<file path="config.mk">
export PLATFORM = asap7
export DESIGN_NAME = board_generator_flat
export DESIGN_NICKNAME = d
export VERILOG_FILES = /design/src/rtl/board_generator_if.sv /design/src/rtl/board_generator.sv /design/src/flat_wrapper.sv
export SDC_FILE = /design/constraint.sdc
export NUM_CORES = 1
export LEC_CHECK = 0
export BUFFER_PORTS_ARGS = -buffer_cell BUFx2_ASAP7_75t_R
export CORE_ASPECT_RATIO = 1.75
export CORE_UTILIZATION = 50
export CORNER = BC
export DETAILED_ROUTE_END_ITERATION = 10
export GPL_ROUTABILITY_DRIVEN = 1
export HOLD_SLACK_MARGIN = 15.0
export PLACE_DENSITY = 0.72
export SLEW_MARGIN = 20
export SYNTH_ARGS = -nofsm -noshare
export SYNTH_HDL_FRONTEND = slang
export SYNTH_SLANG_ARGS = --single-unit
</file>
<file path="constraint.sdc">
# times in ps, capacitances in fF
create_clock -name CLOCK -period 365 [get_ports CLOCK]
set_input_delay 36.5 -clock CLOCK [delete_from_list [all_inputs] [get_ports CLOCK]]
set_output_delay 36.5 -clock CLOCK [all_outputs]
set_load 2 [all_outputs]
</file>
<file path="src/rtl/board_generator_if.sv">
// Connection bundle between board_generator and its neighbours: request/seed inputs,
// the INITIAL_BOARD write port, status pulses and the BEGIN_GAME handshake.
interface board_generator_if;
  logic        GEN_REQ;
  logic [15:0] SEED;
  logic [4:0]  final_SIZE;
  logic        CELL_WE;
  logic [4:0]  CELL_ROW;
  logic [4:0]  CELL_COL;
  logic [2:0]  CELL_COLOR;
  logic        GEN_BUSY;
  logic        GEN_DONE;
  logic        GEN_ERR;
  logic        BEGIN_GAME;
  logic        ACK_BEGIN_GAME;

  modport master (
    input  GEN_REQ, SEED, final_SIZE, ACK_BEGIN_GAME,
    output CELL_WE, CELL_ROW, CELL_COL, CELL_COLOR,
           GEN_BUSY, GEN_DONE, GEN_ERR, BEGIN_GAME
  );

  modport slave (
    output GEN_REQ, SEED, final_SIZE, ACK_BEGIN_GAME,
    input  CELL_WE, CELL_ROW, CELL_COL, CELL_COLOR,
           GEN_BUSY, GEN_DONE, GEN_ERR, BEGIN_GAME
  );
endinterface

</file>
<file path="src/rtl/board_generator.sv">
// Fills INITIAL_BOARD with LFSR colours one cell per cycle, then hands off via BEGIN_GAME.
// Optional BG_NO_TRIVIAL_CORNER_EN: cells (0,1) and (1,0) may not repeat the colour of (0,0).
//
// state     | meaning
// IDLE      | waiting for GEN_REQ; illegal size pulses GEN_ERR
// FILL      | LFSR steps each cycle; accepted candidates are written row-major
// HANDSHAKE | BEGIN_GAME raised and held until ACK_BEGIN_GAME
// RELEASE   | waiting for ACK_BEGIN_GAME to drop, then GEN_DONE
module board_generator #(
  parameter int          NUM_COLORS   = 6,
  parameter logic [15:0] SEED_DEFAULT = 16'hACE1
) (
  input logic              CLOCK,
  input logic              RESET,
  board_generator_if.master bus
);

  typedef enum logic [1:0] {IDLE, FILL, HANDSHAKE, RELEASE} state_t;

  localparam logic [3:0] NUM_COLORS_W = 4'(NUM_COLORS);

  state_t      state_q, state_d;
  logic [15:0] lfsr_q, lfsr_d, lfsr_step;
  logic [4:0]  size_q, size_d;
  logic [4:0]  row_q, row_d, col_q, col_d;
  logic        cell_we_q, cell_we_d;
  logic [4:0]  cell_row_q, cell_row_d, cell_col_q, cell_col_d;
  logic [2:0]  cell_color_q, cell_color_d;
  logic        busy_q, busy_d, done_q, done_d, err_q, err_d, begin_q, begin_d;
  logic [2:0]  cand;
  logic [4:0]  last_idx;
  logic        size_legal, corner_hit, accept;
`ifdef BG_NO_TRIVIAL_CORNER_EN
  logic [2:0]  corner_q, corner_d;
`endif

  assign lfsr_step  = lfsr_q[0] ? ((lfsr_q >> 1) ^ 16'hB400) : (lfsr_q >> 1);
  assign cand       = lfsr_step[2:0];
  assign last_idx   = size_q - 5'd1;
  // Legal edges are 2,6,...,26: low bits 2'b10 and no larger than 26.
  assign size_legal = (bus.final_SIZE[1:0] == 2'b10) && (bus.final_SIZE <= 5'd26);

`ifdef BG_NO_TRIVIAL_CORNER_EN
  assign corner_hit = (((row_q == 5'd0) && (col_q == 5'd1)) ||
                       ((row_q == 5'd1) && (col_q == 5'd0))) && (cand == corner_q);
`else
  assign corner_hit = 1'b0;
`endif

  assign accept = ({1'b0, cand} < NUM_COLORS_W) && !corner_hit;

  always_ff @(posedge CLOCK) begin
    if (RESET) state_q <= IDLE;
    else       state_q <= state_d;
  end

  always_comb begin
    state_d      = state_q;
    lfsr_d       = lfsr_q;
    size_d       = size_q;
    row_d        = row_q;
    col_d        = col_q;
    cell_we_d    = 1'b0;
    cell_row_d   = cell_row_q;
    cell_col_d   = cell_col_q;
    cell_color_d = cell_color_q;
    busy_d       = busy_q;
    done_d       = 1'b0;
    err_d        = 1'b0;
    begin_d      = begin_q;
`ifdef BG_NO_TRIVIAL_CORNER_EN
    corner_d     = corner_q;
`endif
    case (state_q)
      IDLE: begin
        if (bus.GEN_REQ) begin
          size_d = bus.final_SIZE;
          if (size_legal) begin
            lfsr_d  = (bus.SEED == 16'd0) ? SEED_DEFAULT : bus.SEED;
            row_d   = 5'd0;
            col_d   = 5'd0;
            busy_d  = 1'b1;
            state_d = FILL;
          end else begin
            err_d = 1'b1;
          end
        end
      end
      FILL: begin
        lfsr_d = lfsr_step;
        if (accept) begin
          cell_we_d    = 1'b1;
          cell_row_d   = row_q;
          cell_col_d   = col_q;
          cell_color_d = cand;
`ifdef BG_NO_TRIVIAL_CORNER_EN
          if ((row_q == 5'd0) && (col_q == 5'd0)) corner_d = cand;
`endif
          if (col_q == last_idx) begin
            col_d = 5'd0;
            if (row_q == last_idx) state_d = HANDSHAKE;
            else                   row_d   = row_q + 5'd1;
          end else begin
            col_d = col_q + 5'd1;
          end
        end
      end
      HANDSHAKE: begin
        // First cycle here coincides with the last write; BEGIN_GAME follows one cycle later.
        if (!begin_q) begin
          begin_d = 1'b1;
        end else if (bus.ACK_BEGIN_GAME) begin
          begin_d = 1'b0;
          state_d = RELEASE;
        end
      end
      RELEASE: begin
        if (!bus.ACK_BEGIN_GAME) begin
          done_d  = 1'b1;
          busy_d  = 1'b0;
          state_d = IDLE;
        end
      end
      default: state_d = IDLE;
    endcase
  end

  always_ff @(posedge CLOCK) begin
    if (RESET) begin
      lfsr_q       <= SEED_DEFAULT;
      size_q       <= 5'd0;
      row_q        <= 5'd0;
      col_q        <= 5'd0;
      cell_we_q    <= 1'b0;
      cell_row_q   <= 5'd0;
      cell_col_q   <= 5'd0;
      cell_color_q <= 3'd0;
      busy_q       <= 1'b0;
      done_q       <= 1'b0;
      err_q        <= 1'b0;
      begin_q      <= 1'b0;
`ifdef BG_NO_TRIVIAL_CORNER_EN
      corner_q     <= 3'd0;
`endif
    end else begin
      lfsr_q       <= lfsr_d;
      size_q       <= size_d;
      row_q        <= row_d;
      col_q        <= col_d;
      cell_we_q    <= cell_we_d;
      cell_row_q   <= cell_row_d;
      cell_col_q   <= cell_col_d;
      cell_color_q <= cell_color_d;
      busy_q       <= busy_d;
      done_q       <= done_d;
      err_q        <= err_d;
      begin_q      <= begin_d;
`ifdef BG_NO_TRIVIAL_CORNER_EN
      corner_q     <= corner_d;
`endif
    end
  end

  assign bus.CELL_WE    = cell_we_q;
  assign bus.CELL_ROW   = cell_row_q;
  assign bus.CELL_COL   = cell_col_q;
  assign bus.CELL_COLOR = cell_color_q;
  assign bus.GEN_BUSY   = busy_q;
  assign bus.GEN_DONE   = done_q;
  assign bus.GEN_ERR    = err_q;
  assign bus.BEGIN_GAME = begin_q;

endmodule

</file>
<file path="src/flat_wrapper.sv">
// flat-port wrapper written by rule: the top's interface ports become plain ports
module board_generator_flat 
#(
  parameter int          NUM_COLORS   = 6,
  parameter logic [15:0] SEED_DEFAULT = 16'hACE1
)
  (CLOCK, RESET, bus_GEN_REQ, bus_SEED, bus_final_SIZE, bus_ACK_BEGIN_GAME, bus_CELL_WE, bus_CELL_ROW, bus_CELL_COL, bus_CELL_COLOR, bus_GEN_BUSY, bus_GEN_DONE, bus_GEN_ERR, bus_BEGIN_GAME);
  board_generator_if bus_i ();
  input logic CLOCK;
  input logic RESET;
  input wire logic [$bits(bus_i.GEN_REQ)-1:0] bus_GEN_REQ;
  input wire logic [$bits(bus_i.SEED)-1:0] bus_SEED;
  input wire logic [$bits(bus_i.final_SIZE)-1:0] bus_final_SIZE;
  input wire logic [$bits(bus_i.ACK_BEGIN_GAME)-1:0] bus_ACK_BEGIN_GAME;
  output wire logic [$bits(bus_i.CELL_WE)-1:0] bus_CELL_WE;
  output wire logic [$bits(bus_i.CELL_ROW)-1:0] bus_CELL_ROW;
  output wire logic [$bits(bus_i.CELL_COL)-1:0] bus_CELL_COL;
  output wire logic [$bits(bus_i.CELL_COLOR)-1:0] bus_CELL_COLOR;
  output wire logic [$bits(bus_i.GEN_BUSY)-1:0] bus_GEN_BUSY;
  output wire logic [$bits(bus_i.GEN_DONE)-1:0] bus_GEN_DONE;
  output wire logic [$bits(bus_i.GEN_ERR)-1:0] bus_GEN_ERR;
  output wire logic [$bits(bus_i.BEGIN_GAME)-1:0] bus_BEGIN_GAME;
  assign bus_i.GEN_REQ = bus_GEN_REQ;
  assign bus_i.SEED = bus_SEED;
  assign bus_i.final_SIZE = bus_final_SIZE;
  assign bus_i.ACK_BEGIN_GAME = bus_ACK_BEGIN_GAME;
  assign bus_CELL_WE = bus_i.CELL_WE;
  assign bus_CELL_ROW = bus_i.CELL_ROW;
  assign bus_CELL_COL = bus_i.CELL_COL;
  assign bus_CELL_COLOR = bus_i.CELL_COLOR;
  assign bus_GEN_BUSY = bus_i.GEN_BUSY;
  assign bus_GEN_DONE = bus_i.GEN_DONE;
  assign bus_GEN_ERR = bus_i.GEN_ERR;
  assign bus_BEGIN_GAME = bus_i.BEGIN_GAME;
  board_generator #(.NUM_COLORS(NUM_COLORS), .SEED_DEFAULT(SEED_DEFAULT)) u_core (.CLOCK(CLOCK), .RESET(RESET), .bus(bus_i));
endmodule
</file>
==> impl_metrics.csv, run 1 <==
group,metric,value,unit
status,status,"completed",
floorplanning,ioPinCount,43,
clock_tree,cts_inserted_buffers,5,
routing,drt-initial-drc-count,53,
routing,post-route-drc-count,0,
power_and_ir_drop,ir_drop,0.00280,V
worst_setup_path,critical_path_arrival,306,ps
job,cap_violations,0,
finish,final_cell_mix,"51 x DFFHQNx1, 49 x BUFx2, 40 x INVx1",
floorplanning,initial_core_util,51.0,%
worst_setup_path,critPathLaunchType,"flop",
timing,worst_slew_pin_slew,121,ps
worst_setup_path,crit_path_top_delay_cell,"AO21x1",
finish,fillers,462,
worst_hold_path,min_from,"bus_ACK_BEGIN_GAME",
synth,yosys_register_bits,51,
routing,drtPass1Iterations,3,
routing,num_vias,2881,
worst_setup_path,cp-end-kind,"flop",
grt,grt_pass1_vias,2830,
worst_setup_path,crit_path_max_fanout,24,
timing,skew,2.39,ps
worst_setup_path,cpLargestDelayFamily,"compound AO/OA/AOI/OAI gates",
worst_setup_path,r2r_start,"u_core.state_q[0]",
floorplanning,rows,44,
grt,grt_pass1_wl,1260,um
clock_tree,cts.repair.resized,0,
timing,hold_viol,0,
finish,stdcell_area,46.5,sq um
synth,seq_area_frac_synth,35.8,%
worst_setup_path,reg2reg_depth,5,
timing,maxSlewViolCount,0,
grt,gr-total-overflow,0,
timing,fin_setup_tns,0,ps
floorplanning,die-area,125,sq um
finish,layout-drive-gt1-share,36.6,%
synth,synth_area,41.6,sq um
worst_setup_path,cp.buffers_inverters,1,
synth,yosysWarnings,1,
power_and_ir_drop,seq_power_share,50.3,%
power_and_ir_drop,p_leak,27.5,nW
finish,antenna_cells,0,
synth,syn_avg_cell_area,0.131,sq um
worst_setup_path,crit_type,"flop to flop",
worst_hold_path,worstHoldPathType,"input port to flop",
synth,yosysUniqueCellTypes,36,
timing,fin_crit,274,ps
clock_tree,clkSinkCount,51,
clock_tree,postCtsSetupBuffers,0,
worst_setup_path,rrSetupSlack,91,ps
timing,fin_crit_sh,75.1,%
worst_hold_path,hold_depth,4,
worst_setup_path,reg2reg_to,"u_core.lfsr_q[12]",
synth,synth_fp_nets,342,
clock_tree,holdBufCountCts,6,
floorplanning,die_y,14.1,um
grt,grt_use_total,7.91,%
worst_setup_path,cp_slowest_stage_delay,66,ps
placement,dp_hpwl,597,um
finish,area_delta_synth_final,12.0,%
timing,slew_headroom,62.3,%
routing,finalWirelength,767,um
power_and_ir_drop,powerDensity,10900,nW/um^2
synth,netlist_instances,317,
clock_tree,clkTransAtPathRegs,21,ps
worst_setup_path,crit_chain,"INVx2, AND2x2, AO21x1, OA211x2, AOI211x1",
routing,ant_nets,0,
power_and_ir_drop,p_int,0.346,mW
finish,layout_commonest_cell,"DFFHQNx1",
power_and_ir_drop,switching_power,0.160,mW
floorplanning,die_x,8.89,um
timing,setup_viol,0,
clock_tree,cts_buffer_depth,2,
clock_tree,cts_root_buffer,"BUFx4",
timing,grt_setup_unrepaired,"false",
routing,viasPerCell,6.55,
placement,globalplace.congestion,0.549,
grt,grt_max_degree,30,
finish,nNetsFinal,376,
placement,portBuffers,42,
floorplanning,core_area,81.5,sq um
clock_tree,h-tree-depth,2,
placement,dpl_cell_area,45.4,sq um
timing,timing.fmax,3650,MHz
worst_hold_path,worstHoldEndpoint,"u_core.state_q[1]",
power_and_ir_drop,swShare,31.6,%
power_and_ir_drop,p_comb_share,28.3,%
clock_tree,clkLatencyLatePin,44,ps
clock_tree,cts_tree,"built",
power_and_ir_drop,clkPwrFrac,21.4,%
routing,wl_per_cell,1.74,um
worst_setup_path,required,397,ps
## sequential cells by signal, indices dropped and copies added, names as in the netlist
name	cells
u_core.lfsr_q	16
u_core.bus.BEGIN_GAME	1
u_core.bus.CELL_COLOR	3
u_core.bus.CELL_WE	1
u_core.bus.GEN_ERR	1
u_core.col_q	5
u_core.bus.GEN_DONE	1
u_core.state_q	2
u_core.row_q	5
u_core.size_q	5
u_core.bus.CELL_ROW	5
u_core.bus.GEN_BUSY	1
u_core.bus.CELL_COL	5
## synthesized netlist by cell type
cell	instances	share of area [%]
AND4x1	6	1.5
OR2x4	2	0.56
DFFHQNx1	51	36
XNOR2x2	7	2.7
AOI21x1	2	0.56
AO211x2	2	1.1
NAND3x1	3	1.2
OR4x2	1	0.28
OA31x2	1	0.53
BUFx2	17	3.0
AND3x1	7	1.5
BUFx3	3	0.63
AND2x2	5	1.1
AO32x1	3	0.84
XOR2x2	8	3.1
NAND2x1	28	5.9
OAI21x1	4	1.1
AOI211x1	9	3.8
OA211x2	25	7.0
OR4x1	7	1.7
NOR2x1	17	3.6
OR2x2	6	1.3
AND4x2	2	0.56
OA21x2	8	2.0
OR3x1	19	4.0
AND3x2	1	0.25
BUFx6f	4	1.4
AO31x2	1	0.56
INVx1	40	4.2
AO21x1	6	1.3
INVx2	1	0.14
XNOR2x1	1	0.42
AND5x1	3	0.84
AO221x1	3	1.1
OR5x1	3	0.84
OAI22x1	11	3.9
## worst reg2reg max path, delay by kind of cell, from the launching register on
kind                   cells  stage delay, ps
AO/OA/AOI/OAI              3             135
AND/OR/NAND/NOR            1              45
flip-flops                 1              58
buffers and inverters      1              24
## final cells by class
cell class	count	area [sq um]	share of cell area, %
Tap cell	88	2.57	5.52
Clock inverter	2	0.146	0.313
Multi-Input combinational cell	201	22.8	49.0
Inverter	41	1.81	3.89
Timing Repair Buffer	51	3.76	8.09
Sequential cell	51	14.9	32.0
Clock buffer	6	0.583	1.25
## logic make-up (layout without fill, tap and decap cells)
family / after synthesis / after routing / share of synthesized area, %
and+or+nand+nor: 110 / 110 / 24.9
AOI/OAI and AO/OA: 75 / 75 / 23.7
buffers and inverters: 65 / 100 / 9.37
DFF: 51 / 51 / 35.8
xor gates and xnor gates: 16 / 16 / 6.21
## power groups by stage
stage | registers, mW | logic [mW] | clock network [mW]
finish | 0.254 | 0.143 | 0.108
global route | 0.256 | 0.150 | 0.114
floorplan | 0.255 | 0.135 | 0
global placement | 0.263 | 0.141 | 0
detailed placement | 0.263 | 0.142 | 0
CTS | 0.255 | 0.143 | 0.109
## metal layers
layer,up-vias,track usage (%),wire length (um)
M5,0,2.91,32
M4,32,1.94,39
M1,1167,-,-
M3,121,18.8,438
M7,-,0,0
M2,1561,14.2,257
M6,0,0,0
## per-stage QoR
stage	hold slack [ps]	utilization (%)	std cells	setup slack (ps)	total power, mW
floorplan	34.5	-	317	150	0.391
global route	21.2	57.1	440	84.9	0.520
detailed placement	35.8	55.7	426	91.0	0.404
global placement	35.6	55.7	426	93.8	0.404
finish	21.4	57.1	440	90.8	0.505
CTS	20.6	57.1	440	93.7	0.507
## how the worst max path moves through the flow
stage                                  from                end  slack (ps)  depth (start not counted)
final                     u_core.state_q[0]  u_core.lfsr_q[12]          91                          5
after global routing      u_core.state_q[0]  u_core.lfsr_q[12]          85                          5
after CTS                 u_core.state_q[0]  u_core.lfsr_q[12]          94                          5
after detailed placement  u_core.state_q[0]   u_core.lfsr_q[5]          91                          5
after global placement    u_core.state_q[0]   u_core.lfsr_q[5]          94                          5
after floorplan            u_core.size_q[4]    u_core.row_q[1]         150                          7
No activity file was read; power rests on OpenSTA's default activity.
==> inputs of run 2 (changes only) <==
Clock period 365 ps to 285 ps, I/O delays scaled along.
==> impl_metrics.csv, run 2 (same netlist as run 1, synthesis figures left out) <==
group,metric,value,unit
status,status,"completed",
floorplanning,die-area,125,sq um
routing,viasPerCell,6.48,
finish,layout-drive-gt1-share,39.4,%
timing,skew,2.80,ps
power_and_ir_drop,p_comb_share,28.4,%
timing,setup_viol,0,
worst_setup_path,crit_path_top_delay_cell,"DFFHQNx1",
timing,slew_headroom,69.8,%
timing,worst_slew_pin_slew,96.8,ps
placement,dp_hpwl,596,um
routing,post-route-drc-count,0,
clock_tree,clkSinkCount,51,
clock_tree,holdBufCountCts,19,
routing,ant_nets,0,
worst_setup_path,reg2reg_depth,6,
worst_setup_path,critPathLaunchType,"flop",
clock_tree,cts.repair.resized,0,
power_and_ir_drop,ir_drop,0.00384,V
finish,layoutNonFillerInstCount,456,
placement,portBuffers,42,
job,cap_violations,0,
power_and_ir_drop,p_leak,28.2,nW
timing,maxSlewViolCount,0,
worst_hold_path,worstHoldPathType,"input port to flop",
timing,timing.fmax,4380,MHz
timing,fin_crit,229,ps
placement,globalplace.congestion,0.547,
worst_setup_path,crit_path_max_fanout,10,
floorplanning,core_area,81.5,sq um
power_and_ir_drop,p_int,0.447,mW
routing,num_vias,2954,
finish,layout_commonest_cell,"BUFx2",
routing,wl_per_cell,1.73,um
finish,antenna_cells,0,
routing,drtPass1Iterations,3,
routing,drt-initial-drc-count,42,
floorplanning,die_x,8.89,um
floorplanning,die_y,14.1,um
grt,grt_pass1_vias,2913,
power_and_ir_drop,switching_power,0.218,mW
worst_setup_path,cp_slowest_stage_delay,63,ps
power_and_ir_drop,totalPowerFinal,0.665,mW
floorplanning,initial_core_util,51.0,%
power_and_ir_drop,powerDensity,13900,nW/um^2
finish,final_cell_mix,"62 x BUFx2, 51 x DFFHQNx1, 40 x INVx1",
clock_tree,cts_buffer_depth,2,
timing,fin_crit_sh,80.2,%
finish,max_flop_register,"u_core.lfsr_q",
routing,m4_length,37,um
routing,dr.max_layer_used,"M5",
power_and_ir_drop,seq_power_share,49.0,%
timing,fin_setup_tns,0,ps
clock_tree,postCtsSetupBuffers,0,
grt,grt_pass1_wl,1300,um
routing,wl_m3,458,um
worst_hold_path,hold_depth,4,
clock_tree,h-tree-depth,2,
grt,grt_use_total,8.17,%
grt,gr-total-overflow,0,
finish,area_delta_synth_final,15.0,%
grt,grt_max_degree,29,
worst_setup_path,required,320,ps
finish,utilization,58.7,%
clock_tree,cts_inserted_buffers,5,
power_and_ir_drop,clkPwrFrac,22.6,%
floorplanning,ioPinCount,43,
placement,placed_cells,428,
routing,m2Wirelength,257,um
finish,largest_reg_flops,16,
worst_setup_path,crit_type,"flop to flop",
routing,finalWirelength,787,um
clock_tree,cts_root_buffer,"BUFx4",
worst_setup_path,crit_chain,"AND3x2, XNOR2x2, OA211x2, OA21x2, OR5x1, OAI21x1",
timing,grt_setup_unrepaired,"false",
clock_tree,clkTransAtPathRegs,23,ps
worst_setup_path,cp-end-kind,"flop",
power_and_ir_drop,swShare,32.8,%
worst_setup_path,critical_path_arrival,264,ps
floorplanning,rows,44,
clock_tree,clkLatencyLatePin,45,ps
timing,hold_viol,0,
clock_tree,cts_tree,"built",
finish,nNetsFinal,392,
==> run 2: cell count changes in the layout (fill, tap and decap cells not counted) <==
cell	before	now
INVx3	2	1
INVx5	0	1
BUFx3	3	5
BUFx2	49	62
INVx6	0	1
==> run 2: power by group through the flow <==
stage          registers [mW]  clock network (mW)  logic (mW)
6_report                0.326               0.150       0.189
2_1_floorplan           0.327                   0       0.173
3_5_place_dp            0.337                   0       0.182
4_1_cts                 0.326               0.151       0.188
3_3_place_gp            0.336                   0       0.181
5_1_grt                 0.328               0.158       0.197
==> run 2: area by class of cell <==
| type | count | area (sq um) |
|---|---|---|
| repair buffers | 67 | 4.96 |
| clock inverters | 3 | 0.292 |
| inverters | 41 | 1.81 |
| flip-flops and latches | 51 | 14.9 |
| clock buffers | 5 | 0.510 |
| fillers | 456 | 33.7 |
| multi-input cells | 201 | 22.8 |
| well taps | 88 | 2.57 |
==> run 2: per-stage QoR <==
step / worst slack [ps] / hold slack (ps) / instance area [sq um]
after detailed placement: 58.0 / 35.8 / 45.5
after CTS: 57.2 / 15.1 / 47.7
final: 56.5 / 16.0 / 47.8
after floorplan: 69.8 / 33.3 / 41.6
after global routing: 51.4 / 15.1 / 47.8
after global placement: 60.0 / 35.5 / 45.5
==> run 2: worst paths after layout <==
kind / to / start / slack (ps)
worst max-delay path: u_core.row_q[1] / u_core.size_q[1] / 56
worst min-delay path: u_core.lfsr_q[14] / bus_SEED[14] / 16
worst max register to register: u_core.row_q[1] / u_core.size_q[1] / 56
worst min register to register: u_core.bus.CELL_COL[2] / u_core.bus.CELL_COL[2] / 37
==> run 2: layer usage <==
metal | global-route usage [%] | up-vias
M7 | 0 | -
M6 | 0 | 0
M5 | 3.21 | 0
M4 | 1.87 | 36
M3 | 19.9 | 112
M2 | 14.0 | 1606
M1 | - | 1200
==> run 2: critical path: cells and delay by family, from the launching register on <==
kind	cells	cell delay (ps)
AO/OA/AOI/OAI	3	56
XOR/XNOR	1	26
flip-flops	1	63
AND/OR/NAND/NOR	2	71
